**config.mk**
```make
export PLATFORM = ihp-sg13g2
export DESIGN_NAME = cpu_controller_flat
export DESIGN_NICKNAME = d
export VERILOG_FILES = /design/src/rtl/cpu_controller_if.sv /design/src/rtl/cpu_controller.sv /design/src/flat_wrapper.sv
export SDC_FILE = /design/constraint.sdc
export NUM_CORES = 1
export LEC_CHECK = 0
export BUFFER_PORTS_ARGS = -buffer_cell sg13g2_buf_2
export CAP_MARGIN = 25
export CORE_MARGIN = 20
export CORE_UTILIZATION = 47
export DETAILED_ROUTE_END_ITERATION = 6
export HOLD_SLACK_MARGIN = 0.05
export PLACE_DENSITY = 0.81
export RECOVER_POWER = 25
export SYNTH_ARGS = -nofsm -noshare
export SYNTH_HDL_FRONTEND = slang
export SYNTH_SLANG_ARGS = --single-unit
```
**constraint.sdc**
```tcl
create_clock -name clk -period 1.1 [get_ports clk]
set_input_delay 0.055 -clock clk [delete_from_list [all_inputs] [get_ports clk]]
set_output_delay 0.055 -clock clk [all_outputs]
set_load 0.01 [all_outputs]
```
**src/rtl/cpu_controller_if.sv**
```systemverilog
// Controller <-> testbench/datapath signal bundle.
interface cpu_controller_if;
  logic        s;
  logic        load;
  logic [15:0] in;
  logic        w;
  logic [1:0]  ALUop;
  logic [1:0]  shift;
  logic [15:0] sximm8;
  logic [15:0] sximm5;
  logic [2:0]  readnum;
  logic [2:0]  writenum;
  logic        write;
  logic        loada;
  logic        loadb;
  logic        loadc;
  logic        loads;
  logic        asel;
  logic        bsel;
  logic [1:0]  vsel;
  logic        illegal;

  modport master (
    output s, load, in,
    input  w, ALUop, shift, sximm8, sximm5, readnum, writenum,
           write, loada, loadb, loadc, loads, asel, bsel, vsel, illegal
  );

  modport slave (
    input  s, load, in,
    output w, ALUop, shift, sximm8, sximm5, readnum, writenum,
           write, loada, loadb, loadc, loads, asel, bsel, vsel, illegal
  );
endinterface

```
**src/rtl/cpu_controller.sv**
```systemverilog
// Multi-cycle instruction controller: IR, decode FSM and Moore datapath controls.
module cpu_controller (
  input  logic              clk,
  input  logic              reset,
  cpu_controller_if.slave   bus
);

  localparam int unsigned IW = 16;

  typedef enum logic [2:0] {
    S_WAIT, S_DECODE, S_WRITE_IMM, S_GET_A, S_GET_B, S_EXEC, S_WRITE_REG
  } state_e;

  state_e        state_q, state_d;
  logic [IW-1:0] ir_q, ir_d;

  logic [2:0] opcode, rn, rd, rm;
  logic [1:0] op, sh;

  logic        w_c, write_c, loada_c, loadb_c, loadc_c, loads_c;
  logic        asel_c, bsel_c, illegal_c;
  logic [1:0]  aluop_c, shift_c, vsel_c;
  logic [2:0]  readnum_c, writenum_c;
  state_e      out_state;

  assign opcode = ir_q[15:13];
  assign op     = ir_q[12:11];
  assign rn     = ir_q[10:8];
  assign rd     = ir_q[7:5];
  assign sh     = ir_q[4:3];
  assign rm     = ir_q[2:0];

  // While reset is held the outputs look like WAIT regardless of the current state.
  assign out_state = reset ? S_WAIT : state_q;

  // State and instruction register.
  always_ff @(posedge clk) begin
    if (reset) begin
      state_q <= S_WAIT;
      ir_q    <= '0;
    end else begin
      state_q <= state_d;
      ir_q    <= ir_d;
    end
  end

  // IR only accepts a new word while idle.
  always_comb begin
    ir_d = ir_q;
    if (state_q == S_WAIT && bus.load) ir_d = bus.in;
  end

  // Next-state logic.
  always_comb begin
    state_d = state_q;
    unique case (state_q)
      S_WAIT:      if (bus.s) state_d = S_DECODE;
      S_DECODE: begin
        unique case ({opcode, op})
          5'b110_10:                     state_d = S_WRITE_IMM;
          5'b110_00, 5'b101_11:          state_d = S_GET_B;
          5'b101_00, 5'b101_01, 5'b101_10: state_d = S_GET_A;
          default:                       state_d = S_WAIT;
        endcase
      end
      S_WRITE_IMM: state_d = S_WAIT;
      S_GET_A:     state_d = S_GET_B;
      S_GET_B:     state_d = S_EXEC;
      S_EXEC:      state_d = ({opcode, op} == 5'b101_01) ? S_WAIT : S_WRITE_REG;
      S_WRITE_REG: state_d = S_WAIT;
      default:     state_d = S_WAIT;
    endcase
  end

  // Moore output decode from state and IR.
  always_comb begin
    w_c        = 1'b0;
    write_c    = 1'b0;
    loada_c    = 1'b0;
    loadb_c    = 1'b0;
    loadc_c    = 1'b0;
    loads_c    = 1'b0;
    asel_c     = 1'b0;
    bsel_c     = 1'b0;
    illegal_c  = 1'b0;
    aluop_c    = 2'b00;
    shift_c    = 2'b00;
    vsel_c     = 2'b00;
    readnum_c  = 3'd0;
    writenum_c = 3'd0;
    unique case (out_state)
      S_WAIT: w_c = 1'b1;
      S_DECODE: begin
        unique case ({opcode, op})
          5'b110_10, 5'b110_00, 5'b101_11,
          5'b101_00, 5'b101_01, 5'b101_10: illegal_c = 1'b0;
          default:                         illegal_c = 1'b1;
        endcase
      end
      S_WRITE_IMM: begin
        writenum_c = rn;
        vsel_c     = 2'b01;
        write_c    = 1'b1;
      end
      S_GET_A: begin
        readnum_c = rn;
        loada_c   = 1'b1;
      end
      S_GET_B: begin
        readnum_c = rm;
        loadb_c   = 1'b1;
      end
      S_EXEC: begin
        shift_c = sh;
        loadc_c = 1'b1;
        if (opcode == 3'b101) begin
          aluop_c = op;
          asel_c  = (op == 2'b11);
          loads_c = (op == 2'b01);
        end else begin
          aluop_c = 2'b00;
          asel_c  = 1'b1;
        end
      end
      S_WRITE_REG: begin
        writenum_c = rd;
        vsel_c     = 2'b00;
        write_c    = 1'b1;
      end
      default: w_c = 1'b0;
    endcase
  end

  assign bus.w        = w_c;
  assign bus.write    = write_c;
  assign bus.loada    = loada_c;
  assign bus.loadb    = loadb_c;
  assign bus.loadc    = loadc_c;
  assign bus.loads    = loads_c;
  assign bus.asel     = asel_c;
  assign bus.bsel     = bsel_c;
  assign bus.illegal  = illegal_c;
  assign bus.ALUop    = aluop_c;
  assign bus.shift    = shift_c;
  assign bus.vsel     = vsel_c;
  assign bus.readnum  = readnum_c;
  assign bus.writenum = writenum_c;
  assign bus.sximm8   = {{(IW-8){ir_q[7]}}, ir_q[7:0]};
  assign bus.sximm5   = {{(IW-5){ir_q[4]}}, ir_q[4:0]};

endmodule

```
**src/flat_wrapper.sv**
```systemverilog
// flat-port wrapper written by rule: the top's interface ports become plain ports
module cpu_controller_flat 
  (clk, reset, bus_s, bus_load, bus_in, bus_w, bus_ALUop, bus_shift, bus_sximm8, bus_sximm5, bus_readnum, bus_writenum, bus_write, bus_loada, bus_loadb, bus_loadc, bus_loads, bus_asel, bus_bsel, bus_vsel, bus_illegal);
  cpu_controller_if bus_i ();
  input  logic clk;
  input  logic reset;
  input wire logic [$bits(bus_i.s)-1:0] bus_s;
  input wire logic [$bits(bus_i.load)-1:0] bus_load;
  input wire logic [$bits(bus_i.in)-1:0] bus_in;
  output wire logic [$bits(bus_i.w)-1:0] bus_w;
  output wire logic [$bits(bus_i.ALUop)-1:0] bus_ALUop;
  output wire logic [$bits(bus_i.shift)-1:0] bus_shift;
  output wire logic [$bits(bus_i.sximm8)-1:0] bus_sximm8;
  output wire logic [$bits(bus_i.sximm5)-1:0] bus_sximm5;
  output wire logic [$bits(bus_i.readnum)-1:0] bus_readnum;
  output wire logic [$bits(bus_i.writenum)-1:0] bus_writenum;
  output wire logic [$bits(bus_i.write)-1:0] bus_write;
  output wire logic [$bits(bus_i.loada)-1:0] bus_loada;
  output wire logic [$bits(bus_i.loadb)-1:0] bus_loadb;
  output wire logic [$bits(bus_i.loadc)-1:0] bus_loadc;
  output wire logic [$bits(bus_i.loads)-1:0] bus_loads;
  output wire logic [$bits(bus_i.asel)-1:0] bus_asel;
  output wire logic [$bits(bus_i.bsel)-1:0] bus_bsel;
  output wire logic [$bits(bus_i.vsel)-1:0] bus_vsel;
  output wire logic [$bits(bus_i.illegal)-1:0] bus_illegal;
  assign bus_i.s = bus_s;
  assign bus_i.load = bus_load;
  assign bus_i.in = bus_in;
  assign bus_w = bus_i.w;
  assign bus_ALUop = bus_i.ALUop;
  assign bus_shift = bus_i.shift;
  assign bus_sximm8 = bus_i.sximm8;
  assign bus_sximm5 = bus_i.sximm5;
  assign bus_readnum = bus_i.readnum;
  assign bus_writenum = bus_i.writenum;
  assign bus_write = bus_i.write;
  assign bus_loada = bus_i.loada;
  assign bus_loadb = bus_i.loadb;
  assign bus_loadc = bus_i.loadc;
  assign bus_loads = bus_i.loads;
  assign bus_asel = bus_i.asel;
  assign bus_bsel = bus_i.bsel;
  assign bus_vsel = bus_i.vsel;
  assign bus_illegal = bus_i.illegal;
  cpu_controller u_core (.clk(clk), .reset(reset), .bus(bus_i));
endmodule
```
# [Word-level counts from Yosys, hierarchy flattened]
# Index checks and enable logic that the tools add are counted.
[word_totals] register_bits=19 latchBits=0 ram_bits=0 mem_bits_ro=0 inputBits=20 out_inout_bits=53 wordCells=51 n_memories=0
[classes] add_sub_neg=0 n_mul=0 div_mod_pow=0 magnitude_cmp=0 n_eq_ne=20 n_shift=0 muxes=22 n_bitwise=0 n_reduce_logical=7
[op_table] operator="equality test 5 bit (second input constant)" count=6
[op_table] operator="equality test 3 bit (second input constant)" count=6
[op_table] operator="case mux 3 bit (5 select lines)" count=1
[op_table] operator="2-to-1 mux 1 bit" count=12
[op_table] operator="case mux 3 bit (2 select lines)" count=2
[op_table] operator="equality test 3 x 2 -> 1 bit (second input constant)" count=3
[op_table] operator="2-to-1 mux 3 bit" count=3
[op_table] operator="case mux 3 bit (3 select lines)" count=1
[op_table] operator="equality test 3 x 1 -> 1 bit (second input constant)" count=2
[op_table] operator="zero test 3 bit" count=2
[op_table] operator="2-to-1 mux 2 bit" count=3
[op_table] operator="OR reduction 6 bit" count=1
[op_table] operator="OR reduction 2 bit" count=2
[op_table] operator="OR reduction 3 bit" count=1
[op_table] operator="equality test 2 x 1 -> 1 bit (second input constant)" count=1
[op_table] operator="equality test 2 bit (second input constant)" count=1
[op_table] operator="inequality test 2 bit (second input constant)" count=1
[op_table] operator="logical AND 1 bit" count=1

# [Depth between registers and ports, before layout]
# Gate-level depths: netlist of run 1.
[depth] word_depth=4 mapped_depth=6 depth_no_buf=5

# [Worst setup path before layout of run 1]
# OpenSTA, ideal clock, no wires.
[synth_path] path_type="register -> register" from="reg u_core.state_q[1]" to="reg u_core.ir_q[1]" setup_time_ns=0.124 arrival_ns=0.740 t_required_ns=0.976 path_slack_ns=0.236 stages_incl_launch_ff=7 path_buffers=2 synth_period_minus_slack_ns=0.864 cell_sequence="dfrbpq_1 -> nor3_2 -> and2_1 -> buf_8 -> buf_16 -> nand2_1 -> a21oi_2"
[synth_between] elab_chain_cells=2
[synth_rtl] element="from (decl)" line_no="cpu_controller.sv:14" source="state_e state_q, state_d;"
[synth_rtl] element="from (signal assigned)" line_no="cpu_controller.sv:42" source="state_q <= state_d;"
[synth_rtl] element="zero test 3 bit" line_no="cpu_controller.sv:50" source="if (state_q == S_WAIT && bus.load) ir_d = bus.in;"
[synth_rtl] element="logical AND 1 bit" line_no="cpu_controller.sv:50"
[synth_rtl] element="to (signal assigned)" line_no="cpu_controller.sv:43" source="ir_q <= ir_d;"
[synth_rtl] element="to (decl)" line_no="cpu_controller.sv:15" source="logic [IW-1:0] ir_q, ir_d;"
# No other way between the ends.
# A chain may end at the register's enable or synchronous reset.

# [Worst setup path after layout of run 1]
[layout_path] from="reg u_core.state_q[2]" to="reg u_core.ir_q[6]"
# Same word-level chain as after synthesis.

==> out/results.env, run 1 <==
SORT_OF_ELEMENT_AT_THE_START_OF_THE_CRITICAL_PATH='register'
GRT_ANTENNA_BEFORE_REPAIR=0
CLOCK-ROOT-BUFFER='sg13g2_buf_2'
GPL.FINAL_WEIGHTED_CONGESTION=0.539
TIMING.FMAX_MHz=960
ROWS=17
HTREE_LEVELS=2
SYNTHESIS.AREA_PER_INSTANCE_UM2=13.1
IO_BUFFERS=70
GRT_BUSIEST_LAYER='Metal2'
LONGEST_CLK_PATH_BUFS=2
ROUTE.DETAILED.VIAS_PER_INST=4.92
WORST_HOLD_SLACK_NS=0.113
POST_SYNTH_INST_COUNT=172
ANTENNA_VIOLATING_NETS_POST_ROUTE=0
IO_PINS=73
SYNTHTOLAYOUTAREAGROWTH_PCT=37.8
INITIAL_DETAILED_ROUTING_VIOLATION_COUNT=78
CRITPATHARRIVALTIME_NS=1.11
CLKLATENCYLATEPIN_NS=0.19
POST_SYNTH_NUM_CELL_TYPES=27
FINALWIRELENGTH_UM=5730
POWER_DENSITY_mW_PER_MM2=471
YOSYSTOPAREACELLSHARE=0.412
METAL4_USAGE=0
DETAIL_ROUTE.DRC_VIOLATIONS=0
AGGREGATE_GLOBAL_ROUTING_OVERFLOW=0
SYNTHMOSTINSTANTIATEDCELL='sg13g2_buf_1'
FINAL.PERIOD_UTILIZATION=0.947
FIN_SKEW_NS=0.00595
POST_ROUTE_CELLS_DRIVE_ABOVE_1_SHARE=0.286
YOSYS_REGISTER_BITS=19
TRITONCTS.NUM_BUFFERS=5
CLK_TRANSITION_REPORTED_PATHS_NS=0.06
MIN_PERIOD_NS=1.04
FINAL-MAX-SLEW-VIOLATION-COUNT=0
MIN-DELAY-START='bus_s'
OUTCOME='finished, final reports clean'
PLACEDCELLCOUNT=233
DOMINANTREGCELLSYNTH='sg13g2_dfrbpq_1'
TAP_CELLS=0
METAL2_USAGE=0.176
NUM_ANTENNA_CELLS=0
DIEHEIGHT_UM=109
UTILIZATION=0.701
WORSTPATHMAXFANOUT=6
MAX_FANOUT_VIOLATION_COUNT=0
TOTAL_POWER_mW=1.47
SETUP_SLACK_NS=0.0584
DETAILROUTE.VIA_COUNT=1274
WIRE_PER_INST_UM=22.1
IRDROPWORSTVDD_uV=3500
FIN_NETS=280
FINAL_CELLS=259
SEQ_AREA_FRAC_SYNTH=0.412
SLEW_HEADROOM=0.917
METAL3_DEMAND_TO_CAPACITY_SHARE_IN_GLOBAL_ROUTING=0.0943
DRT_PASS1_ITERATIONS=4
CTS_TREE='done'
CP-END-KIND='register'
HP-CLASS='input pin to register'
HOLD_VIOL_FINAL=0
COREAREA_MM2=0.00444
CTS.SINKS=19
SETUP_VIOL=0
VIAS_IN_THE_FIRST_GLOBAL_ROUTE=1255
SYNTH_TOP_CELLS_BY_COUNT='sg13g2_buf_1, sg13g2_nand2_1, sg13g2_a21oi_1'
POWER_LEAKAGE_nW=101
SYNTHESIS.YOSYS.WARNINGS=1
WORST-ENDPOINT-REQUIRED_NS=1.17
WORST_SLEW_PIN_SLEW_NS=0.208
DPL.HPWL_UM=4510
LARGEST_CELLS_BY_AREA_AFTER_SYNTHESIS='sg13g2_dfrbpq_1, sg13g2_buf_1, sg13g2_nand2_1'
DIE_WIDTH_UM=109
WORST_SETUP_PATH_STARTPOINT='u_core.state_q[2]$_SDFFE_PP0P_'
RR_STARTPOINT='u_core.state_q[2]$_SDFFE_PP0P_'
GROUTE.USAGE.OVERALL=0.0648
DP_WORST_SETUP_SLACK_NS=0.0958
FLOORPLAN.DIE_AREA_MM2=0.0120
CAP_VIOLATIONS=0
GLOBAL_ROUTE_WIRE_LENGTH_BEFORE_REPAIR_UM=8570
TIMING_WORST_SETUP_PATH_TYPE='register to register'
STARTING_DENSITY_OF_THE_CORE=0.509
GRT_MAX_DEGREE=9
SYNTH.LARGEST_AREA_CELL='sg13g2_dfrbpq_1'
NETLIST_AREA_MM2=0.00226
[cell type report]
| class | count | area (um2) |
|---|---|---|
| clock buffers | 5 | 45.4 |
| clock inverters | 1 | 5.44 |
| fillers | 233 | 1330 |
| inverters | 10 | 56.2 |
| multi-input cells | 101 | 931 |
| flip-flops and latches | 19 | 938 |
| tie cells | 21 | 152 |
| repair buffers | 102 | 985 |
[critical path: stages (launching register included)]
cell and delay, ns:
sg13g2_dfrbpq_2 0.22, sg13g2_buf_1 0.08, sg13g2_nor3_2 0.12, sg13g2_and2_1 0.17
sg13g2_buf_1 0.17, sg13g2_nand2_1 0.09, sg13g2_a21oi_1 0.07
[path summary, 6_finish.rpt]
path / cells past startpoint / slack [ns] / endpoint
worst max register to register: 6 / 0.06 / u_core.ir_q[6]$_SDFFE_PP0P_
worst max-delay path: 6 / 0.06 / u_core.ir_q[6]$_SDFFE_PP0P_
worst min-delay path: 3 / 0.11 / u_core.state_q[0]$_SDFFE_PP0P_
worst min register to register: 2 / 0.33 / u_core.ir_q[9]$_SDFFE_PP0P_
[layer usage]
metal	wire [um]	vias up
Metal5	0	-
Metal4	183	0
Metal3	2320	36
Metal2	3230	546
Metal1	-	692
[power breakdown]
group	total, mW	switching [mW]	internal, mW
Combinational	0.224	0.112	0.112
Sequential	1.00	0.0271	0.977
Clock	0.238	0.145	0.0930
Total	1.47	0.284	1.18
[cell usage in the layout (no fill, tap or decap)]
master,synthesis,final
sg13g2_dlygate4sd3_1,0,16
sg13g2_o21ai_1,2,2
sg13g2_nand2b_1,3,2
sg13g2_nand2b_2,0,1
sg13g2_or2_1,2,2
sg13g2_dfrbpq_2,0,4
sg13g2_inv_2,0,1
sg13g2_nor3_2,1,2
sg13g2_nor3_1,3,2
sg13g2_buf_2,2,60
sg13g2_nor2b_1,2,2
sg13g2_and2_1,7,7
sg13g2_a21oi_2,1,1
sg13g2_nand2_1,34,33
sg13g2_inv_1,10,10
sg13g2_nor4_2,2,2
sg13g2_dfrbpq_1,19,15
sg13g2_nor4_1,2,2
sg13g2_or3_1,1,1
sg13g2_a21oi_1,21,21
sg13g2_nor2_2,0,1
sg13g2_tielo,1,2
sg13g2_a221oi_1,1,1
sg13g2_nand3b_1,2,2
sg13g2_a22oi_1,4,4
sg13g2_and3_1,2,2
sg13g2_buf_1,36,31
sg13g2_nor2_1,10,9
sg13g2_nand2_2,1,2
sg13g2_tiehi,1,19
[what timing repair did]
item / CTS / global route
endpoints found under the setup margin: 8 / 10
setup buffers: 1 / 3
hold endpoints to repair: 16 / 0
gates resized for setup: 6 / 3
hold buffers: 16 / 0
pin swaps: 1 / 3
[cell families after synthesis]
| group | Yosys count | share of synthesized area |
|---|---|---|
| buf+inv | 50 | 0.178 |
| flops | 19 | 0.412 |
| compound gates | 29 | 0.124 |
| other cells | 2 | 0.00643 |
| simple gates | 72 | 0.279 |
[registers in the layout, indices dropped and copies added, names as in the netlist]
register,cells
u_core.ir_q,16
u_core.state_q,3
[metrics by stage]
stage	cell area, um2	setup TNS [ns]
2_1_floorplan	2400	0
3_3_place_gp	2770	0
3_5_place_dp	2770	0
4_1_cts	3110	0
5_1_grt	3110	-0.0693
6_report	3110	0
Note: power is estimated with default switching activity, not from simulation.
==> inputs of run 2 (changes only) <==
- ABC_AREA: default -> 1
- PLACE_DENSITY: 0.81 -> 0.82
==> run 2 against run 1 <==
  * Synthesized cell count up 1.7%
  * Power up 3.3%
  * Synthesized area down 2.2%
  * Non-clock buffer count down 14
  * Critical path depth unchanged
  * Sequential power about the same
  * Die area down 1.4%
  * Sequential share of layout area up 2.8 points
  * Cell count down 4.2%
  * Global-route usage down 0.63 points
  * Highest routed layer is now Metal5
  * Setup slack worse by 0.011 ns
==> out/results.env, run 2 <==
OUTCOME='finished, final reports clean'
PLACEDCELLCOUNT=233
WORST_SETUP_PATH_STARTPOINT='u_core.state_q[2]$_SDFFE_PP0P_'
POST_SYNTH_NUM_CELL_TYPES=22
CP-END-KIND='primary output'
IO_BUFFERS=70
ROUTE.DETAILED.VIAS_PER_INST=4.77
NETLIST_AREA_MM2=0.00221
POST_SYNTH_INST_COUNT=175
SYNTHESIS.AREA_PER_INSTANCE_UM2=12.6
POWER_DENSITY_mW_PER_MM2=533
FIN_NETS=269
CTS_TREE='done'
HTREE_LEVELS=2
INITIAL_DETAILED_ROUTING_VIOLATION_COUNT=67
ROWS=17
CLOCK-ROOT-BUFFER='sg13g2_buf_2'
DP_WORST_SETUP_SLACK_NS=0.112
SETUP_REPAIR_AFTER_GLOBAL_ROUTING_MISSED_ITS_MARGIN='yes'
TIMING.REG2REG.WORST_PATH_DEPTH=5
RR_STARTPOINT='u_core.state_q[1]$_SDFFE_PP0P_'
REG.LARGEST.LIST='u_core.ir_q (16), u_core.state_q (3)'
CAP_VIOLATIONS=0
SLEW_HEADROOM=0.912
HOLDPATHSTAGES=3
CTS.SINKS=19
WORST-PATH-BUF-INV=3
UTILIZATION=0.649
WORST-ENDPOINT-REQUIRED_NS=1.04
POWER_LEAKAGE_nW=109
SETUP_VIOL=0
CRITICAL_PATH_DEPTH=6
IO_PINS=73
GPL.FINAL_WEIGHTED_CONGESTION=0.573
REGTOREGSETUPSLACK_NS=0.12
TIMING_WORST_SETUP_PATH_TYPE='register to primary output'
FINAL-MAX-SLEW-VIOLATION-COUNT=0
SYNTH.LARGEST_AREA_CELL='sg13g2_dfrbpq_1'
IRDROPWORSTVDD_uV=5070
CLKLATENCYLATEPIN_NS=0.19
MIN_PERIOD_NS=1.05
SETUP_SLACK_NS=0.0476
FINAL.PERIOD_UTILIZATION=0.957
FINAL_COMMON_CELL='sg13g2_buf_2'
TRITONCTS.NUM_BUFFERS=5
PATH_CELLS='inv_2 > nor3_2 > nand2_2 > buf_1 > nor2_1 > buf_2'
TIMING.FMAX_MHz=950
DRT_PASS1_ITERATIONS=4
WORST_R2R_ENDPOINT='u_core.ir_q[14]$_SDFFE_PP0P_'
DIEHEIGHT_UM=109
GROUTE.USAGE.OVERALL=0.0585
SLOWEST_DELAY_NS=0.22
CRITPATHARRIVALTIME_NS=1.00
GLOBAL_ROUTE_WIRE_LENGTH_BEFORE_REPAIR_UM=7500
YOSYS_REGISTER_BITS=19
POST_ROUTE_CELLS_DRIVE_ABOVE_1_SHARE=0.315
TIMING.CRITICAL_PATH.SLOWEST_STAGE_CELL='sg13g2_dfrbpq_2'
LARGEST_CELLS_BY_AREA_AFTER_SYNTHESIS='sg13g2_dfrbpq_1, sg13g2_buf_1, sg13g2_o21ai_1'
FINALWIRELENGTH_UM=5020
CP_TOP_FAMILY='simple AND/OR/NAND/NOR gates'
LARGEST-REGISTER='u_core.ir_q'
AGGREGATE_GLOBAL_ROUTING_OVERFLOW=0
WIRE_PER_INST_UM=20.2
LARGEST_REGISTER_FF_COUNT=16
GRT_MAX_DEGREE=9
ANTENNA_VIOLATING_NETS_POST_ROUTE=0
DOMINANTREGCELLSYNTH='sg13g2_dfrbpq_1'
SYNTHESIS.YOSYS.WARNINGS=1
SEQ_AREA_FRAC_SYNTH=0.421
HP-CLASS='input pin to register'
SYNTH_TOP_CELLS_BY_COUNT='sg13g2_buf_1, sg13g2_inv_1, sg13g2_o21ai_1'
LONGEST_CLK_PATH_BUFS=2
YOSYSTOPAREACELLSHARE=0.421
FINAL_CELLS=248
COREAREA_MM2=0.00438
NUM_ANTENNA_CELLS=0
FLOORPLAN.DIE_AREA_MM2=0.0118
VIAS_IN_THE_FIRST_GLOBAL_ROUTE=1154
DIE_WIDTH_UM=109
SORT_OF_ELEMENT_AT_THE_START_OF_THE_CRITICAL_PATH='register'
STARTING_DENSITY_OF_THE_CORE=0.505
DPL.HPWL_UM=4210
SYNTHMOSTINSTANTIATEDCELL='sg13g2_buf_1'
SYNTHTOLAYOUTAREAGROWTH_PCT=28.7
WORST_HOLD_SLACK_NS=0.0640
FIN_SKEW_NS=0.00552
COMMONEST_NON_FILL_NON_TAP_CELLS_IN_THE_LAYOUT='sg13g2_buf_2, sg13g2_buf_1, sg13g2_inv_1, sg13g2_o21ai_1, sg13g2_nand2_1'
HOLD_VIOL_FINAL=0
CLK_TRANSITION_REPORTED_PATHS_NS=0.06
TAP_CELLS=0
DETAIL_ROUTE.DRC_VIOLATIONS=0
WORSTPATHMAXFANOUT=6
ENDPOINT_OF_THE_WORST_SETUP_TIMING_PATH='bus_shift[0]'
WORST_SLEW_PIN_SLEW_NS=0.220
GRT_ANTENNA_BEFORE_REPAIR=0
DETAILROUTE.VIA_COUNT=1183
MAX_FANOUT_VIOLATION_COUNT=0
## run 2: cell count changes after synthesis, moves of 3 or more
cell | previous run | this run
sg13g2_nand3_1 | 0 | 5
sg13g2_inv_1 | 10 | 24
sg13g2_nand2b_1 | 3 | 0
sg13g2_a22oi_1 | 4 | 0
sg13g2_nor2_1 | 10 | 7
sg13g2_nand2_1 | 34 | 22
sg13g2_and2_1 | 7 | 1
sg13g2_o21ai_1 | 2 | 23
## run 2: area by class of cell
cell class,instances,area (um2)
clock buffer,5,45.4
clock inverter,1,5.44
tie,21,152
inverter,25,142
timing repair buffer,88,758
sequential,19,936
multi-input combinational,89,804
fill,249,1540
## run 2: timing repair
| action | CTS | global route |
|---|---|---|
| hold endpoints to repair | 2 | 0 |
| pin swaps | 0 | 2 |
| setup buffers | 3 | 5 |
| setup endpoints to repair | 4 | 13 |
| gates resized for setup | 1 | 8 |
| hold buffers | 1 | 0 |
## run 2: routing by layer
layer / share of wire / GRT usage / vias up / wire (um)
Metal5: 0.0026 / 0 / - / 13
Metal4: 0.013 / 0 / 2 / 66
Metal1: - / - / 665 / -
Metal2: 0.60 / 0.168 / 498 / 3000
Metal3: 0.39 / 0.0786 / 18 / 1940
## run 2: kinds of logic (layout without fill, tap and decap cells)
| family | Yosys count | count (layout) | synth area share |
|---|---|---|---|
| and+or+nand+nor | 46 | 46 | 0.180 |
| other | 2 | 21 | 0.00657 |
| buffers and inverters | 65 | 119 | 0.216 |
| DFF | 19 | 19 | 0.421 |
| AOI/OAI and AO/OA | 43 | 43 | 0.177 |
## run 2: worst min path at each step
stage	startpoint	end	slack, ns
after global routing	bus_in[0]	u_core.ir_q[0]$_SDFFE_PP0P_	0.05
after floorplan	reset	u_core.state_q[1]$_SDFFE_PP0P_	0.11
after detailed placement	reset	u_core.state_q[2]$_SDFFE_PP0P_	0.22
final	bus_in[1]	u_core.ir_q[1]$_SDFFE_PP0P_	0.06
after CTS	bus_in[1]	u_core.ir_q[1]$_SDFFE_PP0P_	0.06
after global placement	reset	u_core.state_q[2]$_SDFFE_PP0P_	0.22
## run 2: per-stage QoR
step | power, mW | setup TNS [ns] | cell area (um2)
after floorplan | 1.22 | 0 | 2350
after global placement | 1.30 | 0 | 2720
after detailed placement | 1.31 | 0 | 2720
after CTS | 1.53 | -0.00366 | 2820
after global routing | 1.58 | -0.182 | 2840
final | 1.51 | 0 | 2840
## run 2: where the power goes
part | switching (mW) | internal [mW] | total [mW]
clock network | 0.135 | 0.0927 | 0.228
registers | 0.0288 | 1.00 | 1.03
logic | 0.150 | 0.104 | 0.254
total | 0.314 | 1.20 | 1.51
## run 2: worst min-delay path: stages
cell            delay (ns)
sg13g2_buf_2          0.06
sg13g2_o21ai_1        0.08
sg13g2_a21oi_1        0.03
==> inputs of run 3 (changes only) <==
- clock period: 1.1 -> 1 ns (I/O delays scaled with it)
==> run 3 against run 2 <==
  * The run now ends with setup timing unresolved
  * Sequential cell count did not move
  * Die area did not move
  * Clock power rose by 12%
  * Global-route usage rose by 0.10 points
  * Power rose by 13%
  * Register-to-register slack got worse by 0.07 ns
  * Clock skew fell by 0.0024 ns
  * Wire length rose by 3.2%
  * Combinational power rose by 24%
==> out/results.env, run 3 (synthesis results as in run 2) <==
ROWS=17
SYNTHTOLAYOUTAREAGROWTH_PCT=40.9
COREAREA_MM2=0.00438
REGTOREGSETUPSLACK_NS=0.05
SLEW_HEADROOM=0.922
WORSTPATHMAXFANOUT=5
IRDROPWORSTVDD_uV=7250
INITIAL_DETAILED_ROUTING_VIOLATION_COUNT=98
HTREE_LEVELS=2
WORST-ENDPOINT-REQUIRED_NS=0.95
CP-END-KIND='primary output'
FINAL_COMMON_CELL='sg13g2_buf_2'
CP_TOP_FAMILY='simple AND/OR/NAND/NOR gates'
TIMING.FMAX_MHz=976
CTS.SINKS=19
LONGEST_CLK_PATH_BUFS=2
CLKLATENCYLATEPIN_NS=0.19
NUM-FILL-CELLS=234
COMMONEST_NON_FILL_NON_TAP_CELLS_IN_THE_LAYOUT='sg13g2_buf_2, sg13g2_buf_1, sg13g2_o21ai_1'
TIMING.CRITICAL_PATH.SLOWEST_STAGE_CELL='sg13g2_dfrbpq_2'
RR_STARTPOINT='u_core.state_q[1]$_SDFFE_PP0P_'
DP_WORST_SETUP_SLACK_NS=0.0994
LARGEST-REGISTER='u_core.ir_q'
REG.LARGEST.LIST='u_core.ir_q (16), u_core.state_q (3)'
FINAL_CELLS=264
CLOCK-ROOT-BUFFER='sg13g2_buf_2'
PLACEDCELLCOUNT=237
DPL.HPWL_UM=4210
LARGEST_REGISTER_FF_COUNT=16
TOTAL_POWER_mW=1.71
FLOORPLAN.DIE_AREA_MM2=0.0118
OUTCOME='finished with violations'
SETUP_SLACK_NS=-0.0250
ANTENNA_VIOLATING_NETS_POST_ROUTE=0
TIMING.REG2REG.WORST_PATH_DEPTH=7
FIN_AREA_MM2=0.00311
SETUP_REPAIR_AFTER_GLOBAL_ROUTING_MISSED_ITS_MARGIN='yes'
FIN_SKEW_NS=0.00313
TAP_CELLS=0
CTS_TREE='done'
MAX_FANOUT_VIOLATION_COUNT=0
CLK_TRANSITION_REPORTED_PATHS_NS=0.06
WORST_SLEW_PIN_SLEW_NS=0.195
GRT_ANTENNA_BEFORE_REPAIR=0
NUM_ANTENNA_CELLS=0
WORST_CASE_HOLD_PATH_END_POINT='u_core.ir_q[2]$_SDFFE_PP0P_'
DIEHEIGHT_UM=109
WORST-PATH-BUF-INV=3
HOLDPATHSTAGES=3
FINAL-MAX-SLEW-VIOLATION-COUNT=0
ROUTE.DETAILED.VIAS_PER_INST=4.66
WORST_R2R_ENDPOINT='u_core.ir_q[13]$_SDFFE_PP0P_'
HOLD_VIOL_FINAL=0
DPL-INSTANCE-AREA_MM2=0.00275
IO_BUFFERS=70
VIOLATIONS='setup timing'
DRT_PASS1_ITERATIONS=4
FINALWIRELENGTH_UM=5180
POST_ROUTE_CELLS_DRIVE_ABOVE_1_SHARE=0.348
AGGREGATE_GLOBAL_ROUTING_OVERFLOW=0
POWER_DENSITY_mW_PER_MM2=548
GPL.FINAL_WEIGHTED_CONGESTION=0.573
SORT_OF_ELEMENT_AT_THE_START_OF_THE_CRITICAL_PATH='register'
PATH_CELLS='buf_1 > nor3_2 > nand2_2 > buf_8 > nor2_2 > buf_2'
FINAL.PERIOD_UTILIZATION=1.03
MIN_PERIOD_NS=1.03
GRT_MAX_DEGREE=9
TIMING_WORST_SETUP_PATH_TYPE='register to primary output'
POWER_LEAKAGE_nW=98.3
CRITPATHARRIVALTIME_NS=0.98
TRITONCTS.NUM_BUFFERS=5
WIRE_PER_INST_UM=19.6
GLOBAL_ROUTE_WIRE_LENGTH_BEFORE_REPAIR_UM=7690
GROUTE.USAGE.OVERALL=0.0596
DETAILROUTE.VIA_COUNT=1231
DIE_WIDTH_UM=109
STARTING_DENSITY_OF_THE_CORE=0.505
HP-CLASS='input pin to register'
MIN-DELAY-START='bus_in[2]'
IO_PINS=73
VIAS_IN_THE_FIRST_GLOBAL_ROUTE=1191
SLOWEST_DELAY_NS=0.21
FIN_NETS=285
SETUP_VIOL=3
DETAIL_ROUTE.DRC_VIOLATIONS=0
CAP_VIOLATIONS=0
==> run 3: worst reg2reg max path, stage delays in order (launching register included) <==
cell and delay (ns):
sg13g2_dfrbpq_2 0.21, sg13g2_buf_1 0.08, sg13g2_nor2_2 0.07, sg13g2_nand3_1 0.11
sg13g2_buf_1 0.10, sg13g2_buf_2 0.11, sg13g2_o21ai_1 0.10, sg13g2_a21oi_1 0.04
==> run 3: how the worst max path moves through the flow <==
stage                                               from  slack, ns  cells past startpoint                     endpoint
after floorplan           u_core.state_q[0]$_SDFFE_PP0P_       0.23                      4                 bus_ALUop[1]
after global placement    u_core.state_q[2]$_SDFFE_PP0P_       0.12                      6  u_core.ir_q[6]$_SDFFE_PP0P_
after detailed placement  u_core.state_q[2]$_SDFFE_PP0P_        0.1                      6  u_core.ir_q[4]$_SDFFE_PP0P_
after CTS                 u_core.state_q[2]$_SDFFE_PP0P_     -0.003                      5                 bus_ALUop[1]
after global routing      u_core.state_q[1]$_SDFFE_PP0P_      -0.12                      6                 bus_shift[0]
final                     u_core.state_q[1]$_SDFFE_PP0P_      -0.03                      6                 bus_shift[0]
==> run 3: per-layer routing <==
layer,part of all wire,up-vias,GRT usage,routed length (um)
Metal1,-,695,-,-
Metal2,0.57,511,0.165,2960
Metal3,0.40,25,0.0845,2100
Metal4,0.026,0,0,133
Metal5,0,-,0,0
==> run 3: stage by stage <==
stage / utilization / hold WS [ns] / TNS (ns)
6_report: 0.711 / 0.0633 / -0.0428
5_1_grt: 0.711 / 0.0539 / -1.12
4_1_cts: 0.655 / 0.0544 / -0.00453
3_5_place_dp: 0.627 / 0.212 / 0
3_3_place_gp: 0.627 / 0.213 / 0
2_1_floorplan: - / 0.103 / 0
==> run 3: power by group <==
part           switching [mW]  total, mW  internal (mW)
clock                   0.153      0.255          0.102
sequential             0.0314       1.14           1.10
combinational           0.173      0.315          0.143
total                   0.357       1.71           1.35
==> run 3: timing repair <==
action / CTS / global route
hold endpoints to repair: 2 / 7
hold buffers: 1 / 7
pin swaps: 3 / 6
setup endpoints to repair: 13 / 15
gates resized for setup: 8 / 17
gates cloned: 0 / 0
setup buffers: 4 / 9
==> run 3: area by class of cell <==
cell class	instances	area (um2)	share of cell area
sequential	19	936	0.301
tie	21	152	0.0490
multi-input combinational	89	833	0.267
clock inverter	1	5.44	0.00175
inverter	25	151	0.0484
timing repair buffer	104	991	0.318
clock buffer	5	45.4	0.0146
